File: config.mk
export PLATFORM = asap7
export DESIGN_NAME = muldiv_hilo_controller
export DESIGN_NICKNAME = d
export VERILOG_FILES = /design/src/rtl/muldiv_hilo_controller.sv
export SDC_FILE = /design/constraint.sdc
export NUM_CORES = 2
export LEC_CHECK = 0
export ABC_AREA = 1
export BUFFER_PORTS_ARGS = -buffer_cell BUFx2_ASAP7_75t_R
export CAP_MARGIN = 40
export CORE_MARGIN = 2.5
export CORE_UTILIZATION = 35
export CORNER = BC
export DETAILED_ROUTE_END_ITERATION = 8
export MAX_ROUTING_LAYER = M5
export SLEW_MARGIN = 10
export SYNTH_ARGS = -nofsm -noshare
export SYNTH_HDL_FRONTEND = slang
export SYNTH_SLANG_ARGS = --single-unit
File: constraint.sdc
# times in ps, capacitances in fF
create_clock -name clk_i -period 1840 [get_ports clk_i]
set_clock_uncertainty 20 [all_clocks]
set_input_delay 276 -clock clk_i [delete_from_list [all_inputs] [get_ports clk_i]]
set_output_delay 276 -clock clk_i [all_outputs]
set_load 5 [all_outputs]
File: src/rtl/muldiv_hilo_controller.sv
// muldiv_hilo_controller: multi-cycle multiply/divide sequencer and owner of
// the HI/LO registers for the EX stage. A multiply commits MULT_LATENCY
// cycles after it is accepted. A divide runs a restoring loop, one quotient
// bit per cycle on operand magnitudes, followed by a sign-fix cycle.
// Build option: define MULDIV_DIVZERO_EN to make a divide by zero commit
// hi=src_a, lo=all-ones after one cycle. When it is undefined, a divide by
// zero runs the full length, pulses done and leaves HI/LO untouched.
//
// state | meaning
// IDLE  | waiting for start; mthi/mtlo writes accepted
// MUL   | multiply in flight, counting down to commit
// DIV   | restoring divide, one quotient bit per cycle
// FIX   | apply quotient/remainder signs and commit
module muldiv_hilo_controller #(
  parameter int WIDTH        = 32,
  parameter int MULT_LATENCY = 4
) (
  input  logic             clk_i,
  input  logic             reset_i,
  input  logic             start_i,
  input  logic [1:0]       op_i,
  input  logic [WIDTH-1:0] src_a_i,
  input  logic [WIDTH-1:0] src_b_i,
  input  logic             flush_i,
  input  logic             hi_we_i,
  input  logic             lo_we_i,
  input  logic [WIDTH-1:0] wdata_i,
  output logic             busy_o,
  output logic             done_o,
  output logic [WIDTH-1:0] hi_o,
  output logic [WIDTH-1:0] lo_o
);

  localparam int CNT_MAX = (WIDTH > MULT_LATENCY) ? WIDTH : MULT_LATENCY;
  localparam int CNT_W   = $clog2(CNT_MAX + 1);
  localparam logic [CNT_W-1:0] MUL_LOAD = CNT_W'(MULT_LATENCY - 1);
  localparam logic [CNT_W-1:0] DIV_LOAD = CNT_W'(WIDTH - 1);

  typedef enum logic [1:0] {S_IDLE, S_MUL, S_DIV, S_FIX} state_t;

  state_t           state_q, state_d;
  logic [CNT_W-1:0] cnt_q, cnt_d;
  logic             sgn_q, sgn_d;
  logic             qneg_q, qneg_d;
  logic             rneg_q, rneg_d;
  logic             dz_q, dz_d;
  // quo_q holds the multiplicand / dividend magnitude, then the quotient
  logic [WIDTH-1:0] quo_q, quo_d;
  // dvs_q holds the multiplier / divisor magnitude
  logic [WIDTH-1:0] dvs_q, dvs_d;
  logic [WIDTH-1:0] rem_q, rem_d;
  logic [WIDTH-1:0] hi_q, hi_d;
  logic [WIDTH-1:0] lo_q, lo_d;
  logic             done_q, done_d;

  logic [2*WIDTH-1:0] mul_a, mul_b, prod;
  logic [WIDTH:0]     rem_sh, rem_diff;
  logic               op_signed, b_zero;

  function automatic logic [WIDTH-1:0] abs_f(input logic [WIDTH-1:0] v,
                                             input logic sgn);
    return (sgn && v[WIDTH-1]) ? (~v + WIDTH'(1)) : v;
  endfunction

  function automatic logic [WIDTH-1:0] neg_if(input logic [WIDTH-1:0] v,
                                              input logic neg);
    return neg ? (~v + WIDTH'(1)) : v;
  endfunction

  // Sign/zero extension to 2W bits lets one truncated product serve both
  // signed and unsigned multiplies.
  assign mul_a    = sgn_q ? {{WIDTH{quo_q[WIDTH-1]}}, quo_q} : {{WIDTH{1'b0}}, quo_q};
  assign mul_b    = sgn_q ? {{WIDTH{dvs_q[WIDTH-1]}}, dvs_q} : {{WIDTH{1'b0}}, dvs_q};
  assign prod     = mul_a * mul_b;
  assign rem_sh   = {rem_q, quo_q[WIDTH-1]};
  assign rem_diff = rem_sh - {1'b0, dvs_q};
  assign op_signed = ~op_i[0];
  assign b_zero    = (src_b_i == '0);

  // Next-state, datapath and commit decisions
  always_comb begin
    state_d = state_q;
    cnt_d   = cnt_q;
    sgn_d   = sgn_q;
    qneg_d  = qneg_q;
    rneg_d  = rneg_q;
    dz_d    = dz_q;
    quo_d   = quo_q;
    dvs_d   = dvs_q;
    rem_d   = rem_q;
    hi_d    = hi_q;
    lo_d    = lo_q;
    done_d  = 1'b0;
    case (state_q)
      S_IDLE: begin
        if (hi_we_i) hi_d = wdata_i;
        if (lo_we_i) lo_d = wdata_i;
        if (start_i && !flush_i) begin
          sgn_d  = op_signed;
          rem_d  = '0;
          if (op_i[1]) begin
            dz_d   = b_zero;
            qneg_d = op_signed && (src_a_i[WIDTH-1] ^ src_b_i[WIDTH-1]);
            rneg_d = op_signed && src_a_i[WIDTH-1];
            quo_d  = b_zero ? src_a_i : abs_f(src_a_i, op_signed);
            dvs_d  = abs_f(src_b_i, op_signed);
            cnt_d  = DIV_LOAD;
`ifdef MULDIV_DIVZERO_EN
            state_d = b_zero ? S_FIX : S_DIV;
`else
            state_d = S_DIV;
`endif
          end else begin
            dz_d    = 1'b0;
            quo_d   = src_a_i;
            dvs_d   = src_b_i;
            cnt_d   = MUL_LOAD;
            state_d = S_MUL;
          end
        end
      end
      S_MUL: begin
        if (flush_i) begin
          state_d = S_IDLE;
        end else if (cnt_q == '0) begin
          {hi_d, lo_d} = prod;
          done_d  = 1'b1;
          state_d = S_IDLE;
        end else begin
          cnt_d = cnt_q - 1'b1;
        end
      end
      S_DIV: begin
        if (flush_i) begin
          state_d = S_IDLE;
        end else begin
          if (!rem_diff[WIDTH]) begin
            rem_d = rem_diff[WIDTH-1:0];
            quo_d = {quo_q[WIDTH-2:0], 1'b1};
          end else begin
            rem_d = rem_sh[WIDTH-1:0];
            quo_d = {quo_q[WIDTH-2:0], 1'b0};
          end
          if (cnt_q == '0) state_d = S_FIX;
          else             cnt_d   = cnt_q - 1'b1;
        end
      end
      S_FIX: begin
        if (flush_i) begin
          state_d = S_IDLE;
        end else begin
          done_d  = 1'b1;
          state_d = S_IDLE;
          if (!dz_q) begin
            hi_d = neg_if(rem_q, rneg_q);
            lo_d = neg_if(quo_q, qneg_q);
          end
`ifdef MULDIV_DIVZERO_EN
          else begin
            hi_d = quo_q;
            lo_d = '1;
          end
`endif
        end
      end
      default: state_d = S_IDLE;
    endcase
  end

  // FSM state register
  always_ff @(posedge clk_i) begin
    if (reset_i) state_q <= S_IDLE;
    else         state_q <= state_d;
  end

  // Datapath, HI/LO and done registers
  always_ff @(posedge clk_i) begin
    if (reset_i) begin
      cnt_q  <= '0;
      sgn_q  <= 1'b0;
      qneg_q <= 1'b0;
      rneg_q <= 1'b0;
      dz_q   <= 1'b0;
      quo_q  <= '0;
      dvs_q  <= '0;
      rem_q  <= '0;
      hi_q   <= '0;
      lo_q   <= '0;
      done_q <= 1'b0;
    end else begin
      cnt_q  <= cnt_d;
      sgn_q  <= sgn_d;
      qneg_q <= qneg_d;
      rneg_q <= rneg_d;
      dz_q   <= dz_d;
      quo_q  <= quo_d;
      dvs_q  <= dvs_d;
      rem_q  <= rem_d;
      hi_q   <= hi_d;
      lo_q   <= lo_d;
      done_q <= done_d;
    end
  end

  assign busy_o = (state_q != S_IDLE);
  assign done_o = done_q;
  assign hi_o   = hi_q;
  assign lo_o   = lo_q;

endmodule

---- Yosys cells after proc, flatten, opt, wreduce, memory -nomap -nowiden ----
Index checks and enable logic that the tools add are counted.
W data, S select, Z words.
cells by class
  shift-type cells ........................ 0
  divide/modulo/power cells ............... 0
  reductions and logical operators ........ 20
  add/subtract/negate cells ............... 6
  order comparisons ....................... 0
  equality and inequality tests ........... 15
  muxes and demuxes ....................... 46
  bitwise operators ....................... 6
  multipliers ............................. 1
operators by type and width
  operator                 count
  $mux W32                 22
  $pmux W32 S3             2
  $add A32 B1 Y32 const B  4
  $mux W64                 2
  $not A32 Y32             4
  $pmux W32 S2             2
  $mul A64 B64 Y64         1
  $sub A33 B32 Y33         1
  $logic_not A32 Y1        1
  $ne A2 B2 Y1 const B     10
  $mux W6                  3
  $mux W2                  6
  $pmux W6 S2              1
  $reduce_and A6 Y1        2
  $reduce_and A3 Y1        3
  $pmux W2 S4              1
  $logic_not A6 Y1         1
  $ne A3 B3 Y1 const B     2
  $reduce_bool A2 Y1       3
  $sub A6 B1 Y6 const B    1
  $mux W1                  5
  $mux W5                  1
  $eq A2 B2 Y1 const B     2
  $logic_and A1 B1 Y1      4
  other kinds (10)         10
storage, ports and cells
  memory bits (writable) .................. 0
  flip-flop bits (word level) ............. 173
  output and inout bits ................... 66
  bits in latches ......................... 0
  bits in read-only memories .............. 0
  logic and storage cells ................. 106
  memories ................................ 0
  input port bits ......................... 104

---- Depth between registers and ports, before layout ----
  depth in word-level cells ............... 7
  depth in mapped cells ................... 42
  gate-level depth less buffers ........... 38

---- Least setup slack after synthesis ----
No wires, ideal clock.
  path type ............................... flip-flop to flip-flop
  start ................................... register quo_q[31]
  end ..................................... register hi_q[24], in the netlist hi_o[24]
  buffers on the path ..................... 4
  period minus slack after synthesis ...... 1,022.2 ps
  cell stages (with the launch flop) ...... 34
  setup slack ............................. 817.8 ps
  library setup time ...................... 15.4 ps
  data required time ...................... 1,804.6 ps
  arrival ................................. 986.9 ps
  cells stage by stage .................... DFFHQNx1 BUFx4f BUFx2 BUFx2 BUFx2 NOR2x1 FAx1 INVx1 FAx1 INVx1 AO21x1 INVx1 FAx1 INVx1 FAx1 FAx1 INVx1 FAx1 INVx1 FAx1 INVx1 FAx1 INVx1 FAx1 XOR2x2 AND2x2 AND2x2 AND2x2 NAND3x1 OA211x2 OA21x2 OAI21x1 AO21x1 AOI21x1
between the ends
  word-level cells in the longest chain between the ends .. 5
RTL lines
  item                    line  source
  from (decl)             48    logic [WIDTH-1:0] quo_q, quo_d;
  from (signal assigned)  196   quo_q <= quo_d;
  $mux W64                72    assign mul_a = sgn_q ? {{WIDTH{quo_q[WIDTH-1]}}, quo_q} : {{WIDTH{1'b0}}, quo_q};
  $mul A64 B64 Y64        74    assign prod = mul_a * mul_b;
  $mux W32                125   end else if (cnt_q == '0) begin
  $mux W32                123   if (flush_i) begin
  $pmux W32 S3            94    case (state_q)
  to (signal assigned)    199   hi_q <= hi_d;
  to (decl)               52    logic [WIDTH-1:0] hi_q, hi_d;
No other way between the ends. The select of a mux whose other input is x is not followed.
A chain may end at the register's enable or synchronous reset.

---- Worst setup path after layout ----
Same ends and word-level chain as after synthesis.

==> impl_metrics.csv <==
group,metric,value,unit
setup_path,critPathMaxStageDelay,80,ps
cts,cts-root-buf,"BUFx16f",
global_route,grt_use_m2,25.9,%
synthesis,syn_nets,9632,
drt,vias_per_cell,7.78,
timing,rsz0062_at_grt,"false",
cts,numCtsBuffers,17,
drt,routed_wl,28.7,mm
setup_path,cp_slowest_cell,"FAx1",
setup_path,cp-start-kind,"flop",
drt,postRouteAntennaNets,0,
cts,cts-hold-fix-buffers,0,
synthesis,yosysUniqueCellTypes,42,
placement,dp_cells,8639,
drt,dr.pass1.iters,5,
synthesis,ys_seq_area_share,5.76,%
power,p_per_area,3570,mW/mm2
timing,fin_crit_sh,64.7,%
cts,htree_levels,4,
timing,worst_slew_pin_slew,282,ps
power,ir_drop,0.00192,V
global_route,grt.overflow.total,0,
synthesis,synth_area,875,um2
setup_path,arrival,1210,ps
synthesis,synth_cells,8296,
floorplan,core.rowCount,184,
setup_path,end_kind,"flop",
cts,post-cts-setup-buffers,0,
floorplan,ios,170,
timing,setup_violations,0,
drt,wl_per_cell,3.31,um
drt,drc,0,
floorplan,core,0.00248,mm2
global_route,grtUsagem4,3.64,%
setup_path,crit_fanout,33,
cts,cts.sinks,173,
run_status,status,"complete, no violations",
flow_run,drv_cap,0,
synthesis,ys.warnings.count,1,
setup_path,rrSetupSlack,650,ps
global_route,grt_pass1_vias,61113,
global_route,globalRoutem3Util,23.3,%
timing,max_freq,840,MHz
cts,clk_path_buf_depth,2,
synthesis,synth_seq_cells,173,
timing,min_period,1190,ps
global_route,grt_pass1_wl,41.0,mm
setup_path,crit_type,"flop to flop",
drt,vias,67520,
cells_and_area,stdcell_count,8674,
cells_and_area,diodes,0,
floorplan,dieHeight,55.0,um
cells_and_area,nets,9537,
cts,cts_tree,"done",
timing,slew_headroom,11.8,%
placement,place.port_buffers,169,
placement,hpwlAfterDp,24.0,mm
timing,setup_tns,0,ps
setup_path,crit_required,1860,ps
drt,first_iter_violations,1623,
power,p_leak,659,nW
timing,finalHoldViolCount,0,
hold_path,worstHoldPathType,"flop to flop",
global_route,top_usage_layer,"M2",
timing,drv_slew,0,
floorplan,die_x,55.0,um
synthesis,synth_area_per_cell,0.106,um2
cts,clk_pin_slew_worst_paths,13,ps
placement,gp_congestion,0.759,
global_route,grtUsageTotal,14.7,%
global_route,grt_max_degree,54,
cts,insertion_delay,67,ps
cts,cts_resized,0,
cells_and_area,drive_gt1_share,20.7,%
floorplan,die_area,0.00303,mm2
cells_and_area,syn_to_final_growth,2.19,%
floorplan,start_util,35.3,%
## sequential cells by signal, summed over array words and instances, names as in the netlist
name / count
cnt_q: 6
done_o: 1
dvs_q: 32
dz_q: 1
hi_o: 32
lo_o: 32
qneg_q: 1
quo_q: 32
rem_q: 32
rneg_q: 1
sgn_q: 1
state_q: 2
## kinds of logic after synthesis
logic type | synth area share [%]
fa+ha+maj | 29.8
simple gates | 21.6
compound gates | 13.8
xor+xnor | 13.3
buf+inv | 15.8
flops | 5.76
## per-layer routing
| metal | share of wire (%) | vias to the layer above | wire, um |
|---|---|---|---|
| M7 | 0 | - | 0 |
| M6 | 0 | 0 | 0 |
| M5 | 3.0 | 0 | 847 |
| M4 | 15 | 478 | 4350 |
| M3 | 49 | 5964 | 14100 |
| M2 | 33 | 39988 | 9370 |
| M1 | - | 21090 | - |
## Yosys cell counts
cell / instances / area, um2
BUFx12f: 2 / 0.525
AO32x1: 35 / 4.08
AOI221x1: 47 / 9.59
OR2x2: 18 / 1.57
OA211x2: 56 / 6.53
OA21x2: 165 / 16.8
NOR2x2: 5 / 0.729
OA22x2: 1 / 0.146
AND5x1: 6 / 0.700
AO221x1: 19 / 2.77
AOI22x1: 6 / 0.875
INVx3: 3 / 0.219
BUFx6f: 4 / 0.583
OR5x1: 6 / 0.700
FAx1: 1232 / 251
NOR3x1: 7 / 1.12
OAI21x1: 165 / 19.2
XNOR2x2: 132 / 21.2
NAND2x2: 7 / 1.02
XOR2x2: 588 / 94.3
NOR2x1: 1248 / 109
AOI21x1: 217 / 25.3
MAJx2: 69 / 9.05
INVx1: 2470 / 108
OAI22x1: 3 / 0.437
XNOR2x1: 2 / 0.350
AO22x1: 2 / 0.262
AND2x2: 333 / 29.1
BUFx2: 373 / 27.2
DFFHQNx1: 173 / 50.4
AOI211x1: 2 / 0.350
BUFx4f: 3 / 0.350
AND4x1: 12 / 1.22
XOR2x1: 3 / 0.525
AO21x1: 393 / 34.4
OR4x1: 19 / 1.94
BUFx3: 7 / 0.612
OR3x1: 15 / 1.31
NAND2x1: 315 / 27.6
NAND3x1: 30 / 4.81
AND3x1: 88 / 7.70
INVx2: 15 / 0.875
## final cells by class
type | instances | area (um2)
multi-input combinational | 5246 | 686
sequential | 173 | 50.4
inverter | 2488 | 109
clock inverter | 11 | 2.00
tap | 461 | 13.4
fill | 12134 | 1590
clock buffer | 20 | 7.99
timing repair buffer | 275 | 24.9
## critical path, delay by kind of cell, from the launching register on
family | cells | cell delay [ps]
XOR/XNOR | 1 | 32
flip-flops | 1 | 36
AND/OR/NAND/NOR | 5 | 130
adder cells (fa/ha/maj) | 8 | 411
AO/OA/AOI/OAI | 9 | 211
buffers and inverters | 10 | 272
## worst paths after layout
kind,startpoint,to,depth (start not counted)
hold reg to reg,cnt_q[5],cnt_q[5],1
hold / removal,cnt_q[5],cnt_q[5],1
setup reg to reg,quo_q[31],hi_o[24],33
setup / recovery,quo_q[31],hi_o[24],33
## through the flow
step	total power [mW]	area (um2)	worst slack [ps]	hold WS (ps)	util [%]
2_1_floorplan	2.51	875	818	12.1	-
3_3_place_gp	2.92	880	678	13.3	35.5
3_5_place_dp	2.93	883	678	13.5	35.6
4_1_cts	3.15	893	665	14.3	36.0
5_1_grt	3.27	894	611	16.7	36.0
6_report	3.20	894	650	14.4	36.0
## layout by cell type (no fill, tap or decap), drive strengths merged, types with 7 or more instances in the layout
cell    instances
OR3            15
OR2            18
AOI21         217
NOR2         1253
OR4            19
OA211          56
OAI21         165
MAJ            69
NOR3            7
AO21          393
DFFHQN        173
AND2          333
AND4           12
OA21          165
AOI221         47
AO32           35
NAND2         322
INV          2496
AO221          19
NAND3          30
FA           1232
BUF           295
XNOR2         134
AND3           88
XOR2          591
## power breakdown
part	switching, mW	internal, mW	total (mW)	leakage (nW)
Sequential	0.0601	0.218	0.278	28.1
Combinational	1.69	1.01	2.70	621
Clock	0.0804	0.139	0.219	9.46
Power figures use the tool's default switching activity.
